`config.mk`:
```
export PLATFORM = asap7
export DESIGN_NAME = ps2_key_encoder_tx_flat
export DESIGN_NICKNAME = d
export VERILOG_FILES = /design/src/rtl/ps2_pkg.sv /design/src/rtl/ps2_key_encoder_tx_if.sv /design/src/rtl/ps2_frame_tx.sv /design/src/rtl/ps2_key_encoder_tx.sv /design/src/flat_wrapper.sv
export SDC_FILE = /design/constraint.sdc
export NUM_CORES = 1
export LEC_CHECK = 0
export ABC_AREA = 1
export BUFFER_PORTS_ARGS = -buffer_cell BUFx2_ASAP7_75t_R
export CAP_MARGIN = 20
export CORE_ASPECT_RATIO = 2
export CORE_MARGIN = 1.2
export CORE_UTILIZATION = 40
export CORNER = TC
export DETAILED_ROUTE_END_ITERATION = 6
export MAX_ROUTING_LAYER = M5
export PLACE_DENSITY = 0.68
export SYNTH_ARGS = -nofsm -noshare
export SYNTH_HDL_FRONTEND = slang
export SYNTH_SLANG_ARGS = --single-unit
```
`constraint.sdc`:
```
# times in ps, capacitances in fF
create_clock -name clk -period 403 [get_ports clk]
set_input_delay 80.6 -clock clk [delete_from_list [all_inputs] [get_ports clk]]
set_output_delay 80.6 -clock clk [all_outputs]
set_load 1 [all_outputs]
```
`src/rtl/ps2_pkg.sv`:
```
// Shared PS/2 constants: WASD direction encodings, Set-2 scan codes and transmitter state types.
// The direction and scan-code constants are also used by the receive-side mapper.
package ps2_pkg;

    localparam logic [3:0] DIRECTION_UP    = 4'b0001;
    localparam logic [3:0] DIRECTION_DOWN  = 4'b0010;
    localparam logic [3:0] DIRECTION_RIGHT = 4'b0100;
    localparam logic [3:0] DIRECTION_LEFT  = 4'b1000;

    localparam logic [7:0] SC_W     = 8'h1D;
    localparam logic [7:0] SC_S     = 8'h1B;
    localparam logic [7:0] SC_A     = 8'h1C;
    localparam logic [7:0] SC_D     = 8'h23;
    localparam logic [7:0] SC_BREAK = 8'hF0;

    // Keystroke-level states owned by the top level.
    typedef enum logic [1:0] {
        StIdle,
        StFrame,
        StGap
    } tx_state_e;

    // Bit-level states owned by the frame serializer.
    typedef enum logic [1:0] {
        StFrIdle,
        StBitHi,
        StBitLo
    } frame_state_e;

    function automatic int unsigned cnt_width(int unsigned a, int unsigned b);
        int unsigned m;
        m = (a > b) ? a : b;
        return $clog2(m + 1);
    endfunction

    function automatic logic [7:0] dir_to_scan(logic [3:0] dir);
        logic [7:0] code;
        case (dir)
            DIRECTION_UP:    code = SC_W;
            DIRECTION_DOWN:  code = SC_S;
            DIRECTION_RIGHT: code = SC_D;
            DIRECTION_LEFT:  code = SC_A;
            default:         code = 8'h00;
        endcase
        return code;
    endfunction

endpackage

```
`src/rtl/ps2_key_encoder_tx_if.sv`:
```
// Command handshake and PS/2 line bundle between a command source and the keyboard emulator.
interface ps2_key_encoder_tx_if;

    logic [3:0] key_command;
    logic       cmd_valid;
    logic       cmd_ready;
    logic       ps2_clk;
    logic       ps2_data;
    logic       busy;

    modport master (
        output key_command,
        output cmd_valid,
        input  cmd_ready,
        input  ps2_clk,
        input  ps2_data,
        input  busy
    );

    modport slave (
        input  key_command,
        input  cmd_valid,
        output cmd_ready,
        output ps2_clk,
        output ps2_data,
        output busy
    );

endinterface

```
`src/rtl/ps2_frame_tx.sv`:
```
// Serializes one byte as an 11-bit PS/2 device frame: start 0, 8 data bits LSB first,
// odd parity, stop 1. Each bit is driven while ps2_clk is high and held through the low half.
module ps2_frame_tx
    import ps2_pkg::*;
#(
    parameter int unsigned CLK_HALF = 2500,
    parameter int unsigned CNT_W    = 12
) (
    input  logic       clk,
    input  logic       rst,
    input  logic       start,
    input  logic [7:0] tx_byte,
    output logic       done,
    output logic       ps2_clk,
    output logic       ps2_data
);

    localparam logic [CNT_W-1:0] HalfLast = CNT_W'(CLK_HALF - 1);
    localparam logic [3:0]       LastBit  = 4'd10;

    frame_state_e     state_q, state_d;
    logic [CNT_W-1:0] cnt_q, cnt_d;
    logic [3:0]       bit_q, bit_d;
    logic [10:0]      shift_q, shift_d;

    always_ff @(posedge clk) begin
        if (rst) begin
            state_q <= StFrIdle;
            cnt_q   <= '0;
            bit_q   <= '0;
            shift_q <= '1;
        end else begin
            state_q <= state_d;
            cnt_q   <= cnt_d;
            bit_q   <= bit_d;
            shift_q <= shift_d;
        end
    end

    always_comb begin
        state_d  = state_q;
        cnt_d    = cnt_q + CNT_W'(1);
        bit_d    = bit_q;
        shift_d  = shift_q;
        done     = 1'b0;
        ps2_clk  = 1'b1;
        ps2_data = 1'b1;
        unique case (state_q)
            StFrIdle: begin
                cnt_d = '0;
                if (start) begin
                    state_d = StBitHi;
                    bit_d   = '0;
                    shift_d = {1'b1, ~^tx_byte, tx_byte, 1'b0};
                end
            end
            StBitHi: begin
                ps2_data = shift_q[0];
                if (cnt_q == HalfLast) begin
                    state_d = StBitLo;
                    cnt_d   = '0;
                end
            end
            StBitLo: begin
                ps2_clk  = 1'b0;
                ps2_data = shift_q[0];
                if (cnt_q == HalfLast) begin
                    cnt_d = '0;
                    if (bit_q == LastBit) begin
                        state_d = StFrIdle;
                        done    = 1'b1;
                    end else begin
                        // Data only moves on entry to the high half, so the host sees it stable.
                        state_d = StBitHi;
                        bit_d   = bit_q + 4'd1;
                        shift_d = {1'b1, shift_q[10:1]};
                    end
                end
            end
            default: begin
                state_d = StFrIdle;
            end
        endcase
    end

endmodule

```
`src/rtl/ps2_key_encoder_tx.sv`:
```
// Keyboard emulator for the WASD path: turns a one-hot direction into a full Set-2 keystroke
// (make code, 0xF0, make code) with an idle gap after every byte.
module ps2_key_encoder_tx
    import ps2_pkg::*;
#(
    parameter int unsigned CLK_HALF   = 2500,
    parameter int unsigned GAP_CYCLES = 5000
) (
    input logic                 clk,
    input logic                 rst,
    ps2_key_encoder_tx_if.slave bus
);

    localparam int unsigned      CNT_W   = cnt_width(CLK_HALF, GAP_CYCLES);
    localparam logic [CNT_W-1:0] GapLast = CNT_W'(GAP_CYCLES - 1);

    tx_state_e        state_q, state_d;
    logic [CNT_W-1:0] gap_cnt_q, gap_cnt_d;
    logic [1:0]       byte_idx_q, byte_idx_d;
    logic [7:0]       code_q, code_d;

    logic       start;
    logic [7:0] tx_byte;
    logic       frame_done;
    logic       cmd_onehot;
    logic [7:0] cmd_code;

    assign cmd_onehot = $onehot(bus.key_command);
    assign cmd_code   = dir_to_scan(bus.key_command);

    always_ff @(posedge clk) begin
        if (rst) begin
            state_q    <= StIdle;
            gap_cnt_q  <= '0;
            byte_idx_q <= '0;
            code_q     <= '0;
        end else begin
            state_q    <= state_d;
            gap_cnt_q  <= gap_cnt_d;
            byte_idx_q <= byte_idx_d;
            code_q     <= code_d;
        end
    end

    always_comb begin
        state_d    = state_q;
        gap_cnt_d  = '0;
        byte_idx_d = byte_idx_q;
        code_d     = code_q;
        start      = 1'b0;
        tx_byte    = code_q;
        unique case (state_q)
            StIdle: begin
                // Non-one-hot commands are consumed here without leaving idle.
                if (bus.cmd_valid && cmd_onehot) begin
                    state_d    = StFrame;
                    byte_idx_d = 2'd0;
                    code_d     = cmd_code;
                    start      = 1'b1;
                    tx_byte    = cmd_code;
                end
            end
            StFrame: begin
                if (frame_done) begin
                    state_d = StGap;
                end
            end
            StGap: begin
                gap_cnt_d = gap_cnt_q + CNT_W'(1);
                if (gap_cnt_q == GapLast) begin
                    gap_cnt_d = '0;
                    if (byte_idx_q == 2'd2) begin
                        state_d = StIdle;
                    end else begin
                        state_d    = StFrame;
                        byte_idx_d = byte_idx_q + 2'd1;
                        start      = 1'b1;
                        tx_byte    = (byte_idx_q == 2'd0) ? SC_BREAK : code_q;
                    end
                end
            end
            default: begin
                state_d = StIdle;
            end
        endcase
    end

    assign bus.cmd_ready = (state_q == StIdle);
    assign bus.busy      = (state_q != StIdle);

    ps2_frame_tx #(
        .CLK_HALF (CLK_HALF),
        .CNT_W    (CNT_W)
    ) u_frame_tx (
        .clk      (clk),
        .rst      (rst),
        .start    (start),
        .tx_byte  (tx_byte),
        .done     (frame_done),
        .ps2_clk  (bus.ps2_clk),
        .ps2_data (bus.ps2_data)
    );

endmodule

```
`src/flat_wrapper.sv`:
```
// flat-port wrapper written by rule: the top's interface ports become plain ports
module ps2_key_encoder_tx_flat import ps2_pkg::*;
#(
    parameter int unsigned CLK_HALF   = 2500,
    parameter int unsigned GAP_CYCLES = 5000
)
  (clk, rst, bus_key_command, bus_cmd_valid, bus_cmd_ready, bus_ps2_clk, bus_ps2_data, bus_busy);
  ps2_key_encoder_tx_if bus_i ();
  input logic clk;
  input logic rst;
  input wire logic [$bits(bus_i.key_command)-1:0] bus_key_command;
  input wire logic [$bits(bus_i.cmd_valid)-1:0] bus_cmd_valid;
  output wire logic [$bits(bus_i.cmd_ready)-1:0] bus_cmd_ready;
  output wire logic [$bits(bus_i.ps2_clk)-1:0] bus_ps2_clk;
  output wire logic [$bits(bus_i.ps2_data)-1:0] bus_ps2_data;
  output wire logic [$bits(bus_i.busy)-1:0] bus_busy;
  assign bus_i.key_command = bus_key_command;
  assign bus_i.cmd_valid = bus_cmd_valid;
  assign bus_cmd_ready = bus_i.cmd_ready;
  assign bus_ps2_clk = bus_i.ps2_clk;
  assign bus_ps2_data = bus_i.ps2_data;
  assign bus_busy = bus_i.busy;
  ps2_key_encoder_tx #(.CLK_HALF(CLK_HALF), .GAP_CYCLES(GAP_CYCLES)) u_core (.clk(clk), .rst(rst), .bus(bus_i));
endmodule
```
==> key figures, run 1 <==
Status
  – Status: finished, final reports clean

Synthesis
  – Synthesized flop and latch total: between 50 and 60
  – Synth Warn #: 1
  – Synth Cell Area: roughly 46 um2
  – Synth Instances: 380
  – Average size of a mapped cell: 0.120 um2
  – Count of unique library cells instantiated by Yosys: 33
  – Synth Flop Type: DFFHQNx1
  – Async SR Flop Fraction: 0%
  – Syn Nets: 387
  – Sequential area share after synthesis: about 35%

Clock network
  – Root Buffer: BUFx4
  – # hold bufs at CTS: 0
  – Post-cts sizing count: 0
  – Clock sinks: 54
  – CTS max path bufs: 2
  – CTS tree: done
  – Total CTS buffers: 5
  – Post-CTS setup buffers: 0
  – Worst-path clk slew: approximately 30 ps
  – H-tree levels: 2
  – Worst skew pair latency: a little over 60 ps

STA
  – Final Hold Viols: 0
  – Hold slack: 42.0 ps
  – RSZ-0062 raised after global routing: false
  – Final worst-path cycle share: 89.4%
  – Post-Route Setup TNS: 0 ps
  – Count of final setup violators: 0
  – Worst-margin pin slew: ~100 ps
  – Tmin final: 360 ps
  – Highest clock rate: between 2000 and 3000 MHz
  – Worst Skew: around 5.5 ps
  – Slew Viols, Final: 0
  – Slew headroom: between 60% and 70%

GRT
  – GR M2 Demand/Resource: about 9.8%
  – M4 usage: less than 1%
  – Overall routing resource usage: 7.07%
  – Largest net degree at the start of global routing: 20
  – Vias in the first global route: approximately 2.9k
  – First-pass GRT wire length: roughly 1200 um
  – M3 GRT Util: 13.3%
  – GR Overflow Total: 0
  – Most Crowded Layer GR: M3

Drt
  – M2 Wirelength: 249 um
  – First-pass detailed-route iteration total: 4
  – Detailed Route WL: a little over 700 um
  – Drt drc: 0
  – WL M4: between 20 and 25 um
  – Iteration-0 DRC Markers: 42
  – DR vias: between 2k and 3k
  – DR WL M3: approximately 430 um
  – Vias per inst: 5.64
  – Wire length per cell: approximately 1.4 um
  – Antenna viol nets, final: 0

Critical path
  – Crit Path Class: flop to output port
  – Critical Path Max Stage Delay: 84 ps
  – Worst EP required: between 300 and 400 ps
  – Worst-path fanout max: 10
  – Crit. End Element: output port
  – Slowest cell on crit path: DFFHQNx1
  – Cell mode on critical path: INVx1
  – FF-to-FF End: u_core.u_frame_tx.shift_q[9]
  – Arr. time, crit path: 280 ps
  – R2R Setup Slk: between 40 and 50 ps
  – CP bufs+invs: 3
  – Critical Path Start Type: flop
  – RR Startpoint: u_core.gap_cnt_q[0]
  – Register-to-Register Path Depth: 11
  – Largest delay contributor family on the critical path: buffers and inverters
  – Critical-path cell list: INVx1 -> NOR2x1 -> INVx1 -> AO21x1 -> BUFx2

Layout
  – Fin nets: between 300 and 400
  – Ant diodes: 0
  – Layout area overhead: 7.95%
  – Layout cell share with drive strength beyond 1: ~17%

Die
  – DIE AREA: around 170 um2
  – Initial core utilization: between 40% and 50%
  – Num rows: between 50 and 60
  – Core ar.: about 110 um2
  – IO Pins: 11
  – Die height: 17.5 um
  – Die Width: 9.94 um

Power
  – Sw Pwr: a little under 0.0002 W
  – Flop pwr share: 43.5%
  – Internal: 0.000323 W
  – LEAKAGE: between 40 and 50 nW
  – Switching Fraction: a little under two fifths
  – Pwr Density: between 10000 and 15000 nW/um2
  – Peak VDD IR: between 2000 and 3000 uV
  – Combinational group share of total power: 40.3%
  – Clk network pwr share: about 16%

Worst hold path
  – Hold Path End: u_core.code_q[4]
  – Hold crit path type: input port to flop
  – Hold depth: 2
  – Min-delay src: rst

Placement
  – PortBufs: 10
  – GP Congestion: ~0.57
  – Final HPWL DP: around 570 um

Job
  – Max cap viols: 0
-- metrics by stage --
step | std cells | setup slack [ps] | instance area, um2 | util [%] | power, W
after global placement | 491 | 19.8 | 48.1 | 43.5 | 0.000444
after global routing | 499 | 27.6 | 49.1 | 44.4 | 0.000540
after floorplan | 380 | 53.0 | 45.5 | - | 0.000446
after detailed placement | 491 | 14.9 | 48.1 | 43.5 | 0.000445
after CTS | 499 | 36.8 | 49.1 | 44.4 | 0.000525
final | 499 | 42.8 | 49.1 | 44.4 | 0.000521
-- final cells by class --
class / instances / area [um2]
sequential: 54 / 15.7
timing repair buffer: 14 / 1.08
inverter: 60 / 2.74
multi-input combinational: 253 / 25.3
clock buffer: 6 / 0.627
tap: 110 / 3.21
clock inverter: 2 / 0.394
fill: 596 / 61.5
-- layer usage --
metal / vias up / share of wire, %
M7: - / 0
M6: 0 / 0
M5: 0 / 2.0
M4: 8 / 2.9
M3: 55 / 60
M2: 1524 / 35
M1: 1225 / -
-- flip-flops by register name, summed over array words and instances, names as in the netlist --
| register | cells |
|---|---|
| u_core.state_q | 2 |
| u_core.u_frame_tx.state_q | 2 |
| u_core.gap_cnt_q | 13 |
| u_core.byte_idx_q | 2 |
| u_core.code_q | 8 |
| u_core.u_frame_tx.cnt_q | 13 |
| u_core.u_frame_tx.shift_q | 10 |
| u_core.u_frame_tx.bit_q | 4 |
-- synthesized netlist by cell type, types with 4 or more instances --
master    instances  share of area, %
OA21x2           10               2.2
AO21x1           34               6.5
XOR2x1            6               2.3
BUFx6f            5               1.6
BUFx2             6              0.96
NAND3x1           5               1.8
OR3x1             8               1.5
INVx1            57               5.5
NOR2x1           44               8.5
OA211x2           4               1.0
AND2x2           15               2.9
AND3x1           33               6.3
DFFHQNx1         54                35
NAND2x1          42               8.1
AOI21x1          10               2.6
OAI21x1          19               4.9
-- placed cells by master, fill, tap and decap left out --
| master | instances |
|---|---|
| AO21x2 | 1 |
| NAND3x1 | 5 |
| OR5x1 | 3 |
| OA21x2 | 10 |
| NAND2x2 | 2 |
| OR4x1 | 2 |
| OR2x2 | 2 |
| AO21x1 | 34 |
| OA211x2 | 4 |
| AND2x2 | 15 |
| OA22x2 | 1 |
| XNOR2x2 | 1 |
| BUFx3 | 4 |
| INVx4 | 2 |
| NOR3x2 | 1 |
| INVx3 | 2 |
| AND4x1 | 1 |
| NOR2x2 | 2 |
| XOR2x2 | 3 |
| NOR3x1 | 2 |
| OAI21x1 | 19 |
| CKINVDCx5p33 | 1 |
| BUFx4 | 5 |
| DFFHQNx1 | 54 |
| NAND2x1 | 42 |
| AND3x1 | 33 |
| BUFx2 | 10 |
| NOR2x1 | 44 |
| XOR2x1 | 6 |
| AOI21x1 | 10 |
| BUFx4f | 1 |
| INVx1 | 57 |
| OR3x1 | 8 |
| OAI22x1 | 1 |
| AND2x4 | 1 |
-- power groups by stage --
stage / sequential [W] / clock, W / combinational, W
6_report: 0.000227 / 0.0000843 / 0.000210
5_1_grt: 0.000229 / 0.0000901 / 0.000222
4_1_cts: 0.000227 / 0.0000862 / 0.000212
2_1_floorplan: 0.000229 / 0 / 0.000217
3_5_place_dp: 0.000234 / 0 / 0.000211
3_3_place_gp: 0.000234 / 0 / 0.000210
-- how the worst max path moves through the flow --
stage | start | to | slack [ps] | depth (start not counted)
6_report | u_core.u_frame_tx.state_q[0] | bus_ps2_data | 43 | 5
4_1_cts | u_core.u_frame_tx.state_q[0] | bus_ps2_data | 37 | 5
2_1_floorplan | bus_key_command[2] | u_core.u_frame_tx.shift_q[9] | 53 | 12
3_3_place_gp | bus_key_command[2] | u_core.u_frame_tx.bit_q[0] | 20 | 11
5_1_grt | u_core.u_frame_tx.state_q[0] | bus_ps2_data | 28 | 5
3_5_place_dp | bus_key_command[2] | u_core.u_frame_tx.bit_q[0] | 15 | 11
-- cells by family (layout without fill, tap and decap cells) --
| group | Yosys count | count (layout) | synth area share [%] |
|---|---|---|---|
| AO/OA/AOI/OAI | 80 | 80 | 18.1 |
| XOR/XNOR | 10 | 10 | 3.72 |
| buffers and inverters | 73 | 82 | 9.74 |
| flip-flops | 54 | 54 | 34.6 |
| AND/OR/NAND/NOR | 163 | 163 | 33.8 |
Note: power is estimated with default switching activity, not from simulation.
==> run 2, diff against run 1 <==
Settings changed: PLACE_DENSITY 0.68 to 0.7.
Clock period 403 ps to 300 ps, I/O delays scaled along.
==> run 2 against run 1 <==
  * The flow now finishes with violations (negative setup slack)
  * Highest routed layer unchanged
  * Hold slack got worse by 16 ps
  * Sequential power increased by 31%
  * Flip-flop and latch count unchanged
  * Cell area increased by 16%
  * Critical endpoint is now u_core.u_frame_tx.shift_q[9]
==> key figures, run 2 (synthesis results as in run 1) <==
GRT
  – Largest net degree at the start of global routing: 23 (+15%)
  – Vias in the first global route: 3293 (+14%)
  – Overall routing resource usage: 7.57% (+0.50 points)
  – First-pass GRT wire length: 1330 um (+8.5%)
  – GR Overflow Total: 0 (unchanged)

STA
  – Final Hold Viols: 0 (unchanged)
  – Worst Skew: 5.20 ps (-0.246 ps)
  – Count of final setup violators: 17 (+17)
  – Tmin final: 322 ps
  – Worst setup margin: -22.2 ps (-65.0 ps)
  – Highest clock rate: around 3100 MHz
  – Worst-margin pin slew: 63.5 ps (-39.4 ps)
  – Post-Route Setup TNS: -149 ps (-149 ps)
  – Final worst-path cycle share: 107%
  – Slew headroom: 80.2% (+12 points)
  – RSZ-0062 raised after global routing: true
  – Slew Viols, Final: 0 (unchanged)

Worst hold path
  – Hold crit path type: input port to flop

Critical path
  – Worst EP required: 349 ps (+27 ps)
  – Critical Path Max Stage Delay: 58 ps (-25 ps)
  – Crit. End Element: flop
  – Arr. time, crit path: 371 ps (+92 ps)
  – Crit Path Class: flop to flop
  – R2R Setup Slk: -22 ps (-70 ps)
  – Critical Path Start Type: flop
  – Worst-path fanout max: 4 (-6)
  – Slowest cell on crit path: DFFHQNx1
  – Critical-path cell list: INVx1 -> NAND2x1 -> NOR2x1 -> NAND2x1 -> NOR2x1 -> BUFx3 -> NAND2x1 -> OAI21x1 -> NOR2x1 -> XOR2x1 -> XOR2x1 -> AND2x2 -> OAI21x1 -> NAND2x2

Layout
  – Commonest non-fill, non-tap cell in the layout: BUFx3
  – Fin nets: 473 (+20%)
  – Largest registers: u_core.gap_cnt_q x13, u_core.u_frame_tx.cnt_q x13, u_core.u_frame_tx.shift_q x10
  – Core Util, Final: 51.3% (+6.9 points)
  – Ant diodes: 0 (unchanged)
  – Layout cell share with drive strength beyond 1: 32.5% (+15 points)
  – Commonest cells after routing, fill and taps aside: BUFx3, INVx1, DFFHQNx1
  – Layout area overhead: 24.7%

Drt
  – Iteration-0 DRC Markers: 59 (+40%)
  – Antenna viol nets, final: 0 (unchanged)
  – DR WL M3: 478 um (+12%)
  – WL M4: 19 um (-9.5%)
  – M2 Wirelength: 257 um (+3.2%)
  – DR vias: 3152 (+12%)
  – Detailed Route WL: 789 um (+11%)
  – First-pass detailed-route iteration total: 4 (unchanged)
  – Wire length per cell: 1.37 um (-4.4%)
  – Vias per inst: 5.46 (-3.1%)
  – Drt drc: 0 (unchanged)

Job
  – Max cap viols: 0 (unchanged)

Power
  – LEAKAGE: 56.2 nW (+39%)
  – Pwr Density: 14200 nW/um2 (+34%)
  – Peak VDD IR: 3600 uV (+37%)

Clock network
  – H-tree levels: 2 (unchanged)
  – CTS max path bufs: 2 (unchanged)
  – Worst-path clk slew: 28 ps (-3 ps)
  – Clock sinks: 54 (unchanged)
  – CTS tree: done
  – Worst skew pair latency: 60 ps (about the same)
  – Total CTS buffers: 5 (unchanged)
  – Root Buffer: BUFx4
  – # hold bufs at CTS: 0 (unchanged)

Die
  – Die height: 17.5 um (unchanged)
  – Core ar.: 111 um2 (unchanged)
  – Initial core utilization: 41.1% (unchanged)
  – Num rows: 55 (unchanged)
  – DIE AREA: 174 um2 (unchanged)
  – Die Width: 9.94 um (unchanged)
  – IO Pins: 11 (unchanged)

Status
  – Violated checks: negative setup slack
  – Status: complete, but fails checks

Placement
  – GP Congestion: 0.606 (+7.0%)
  – Final HPWL DP: 615 um (+8.3%)
  – PortBufs: 10 (unchanged)
==> run 2: changes by cell type in the layout (fill, tap and decap cells not counted), sizes merged <==
cell / before / now
BUF: 20 / 98
CKINVDC: 1 / 0
INV: 61 / 62
==> run 2: layout make-up <==
type | instances | area, um2
tap | 110 | 3.21
timing repair buffer | 91 | 8.28
clock inverter | 1 | 0.0729
fill | 589 | 53.9
timing repair inverter | 1 | 0.0583
multi-input combinational | 253 | 25.6
inverter | 60 | 2.80
clock buffer | 7 | 1.02
sequential | 54 | 15.7
==> run 2: report_power, final <==
part	switching, W	total [W]	internal (W)
Sequential	0.0000206	0.000297	0.000276
Clock	0.0000686	0.000137	0.0000682
Combinational	0.000197	0.000371	0.000174
==> run 2: path summary, 6_finish.rpt <==
path / startpoint / to / cells past startpoint
worst max-delay path: u_core.gap_cnt_q[12] / u_core.u_frame_tx.shift_q[9] / 14
worst min register to register: u_core.u_frame_tx.bit_q[1] / u_core.u_frame_tx.bit_q[1] / 1
worst min-delay path: rst / u_core.state_q[0] / 2
worst max register to register: u_core.gap_cnt_q[12] / u_core.u_frame_tx.shift_q[9] / 14
==> run 2: worst max-delay path, delay by kind of cell, from the launching register on <==
| family | cells | cell delay (ps) |
|---|---|---|
| AOI/OAI and AO/OA | 2 | 25 |
| xor gates and xnor gates | 2 | 56 |
| buffers and inverters | 2 | 41 |
| DFF | 1 | 58 |
| and+or+nand+nor | 8 | 129 |
==> run 2: per-layer routing <==
layer  vias up  part of all wire, %  track usage [%]
M5           0                  4.3             2.32
M3          61                   61             14.6
M7           -                    0                -
M2        1690                   33             9.72
M1        1378                    -                -
M6           0                    0                -
M4          23                  2.4             1.00
==> run 2: stage by stage <==
stage               setup WS, ps  area, um2  hold WS, ps  std cells  power [W]
floorplan                  -25.0       46.0         59.1        380   0.000603
global placement           -49.1       54.0         62.4        552   0.000650
detailed placement         -51.8       54.0         64.1        552   0.000653
CTS                        -23.1       55.9         23.2        569   0.000791
global route               -36.8       56.7         23.6        577   0.000832
finish                     -22.2       56.7         25.9        577   0.000805
==> run 2: repair_timing <==
item | CTS | global route
gates resized for setup | 1 | 6
setup endpoints to repair | 6 | 20
setup buffers | 8 | 9
pin swaps | 14 | 17
gates cloned | 1 | 1
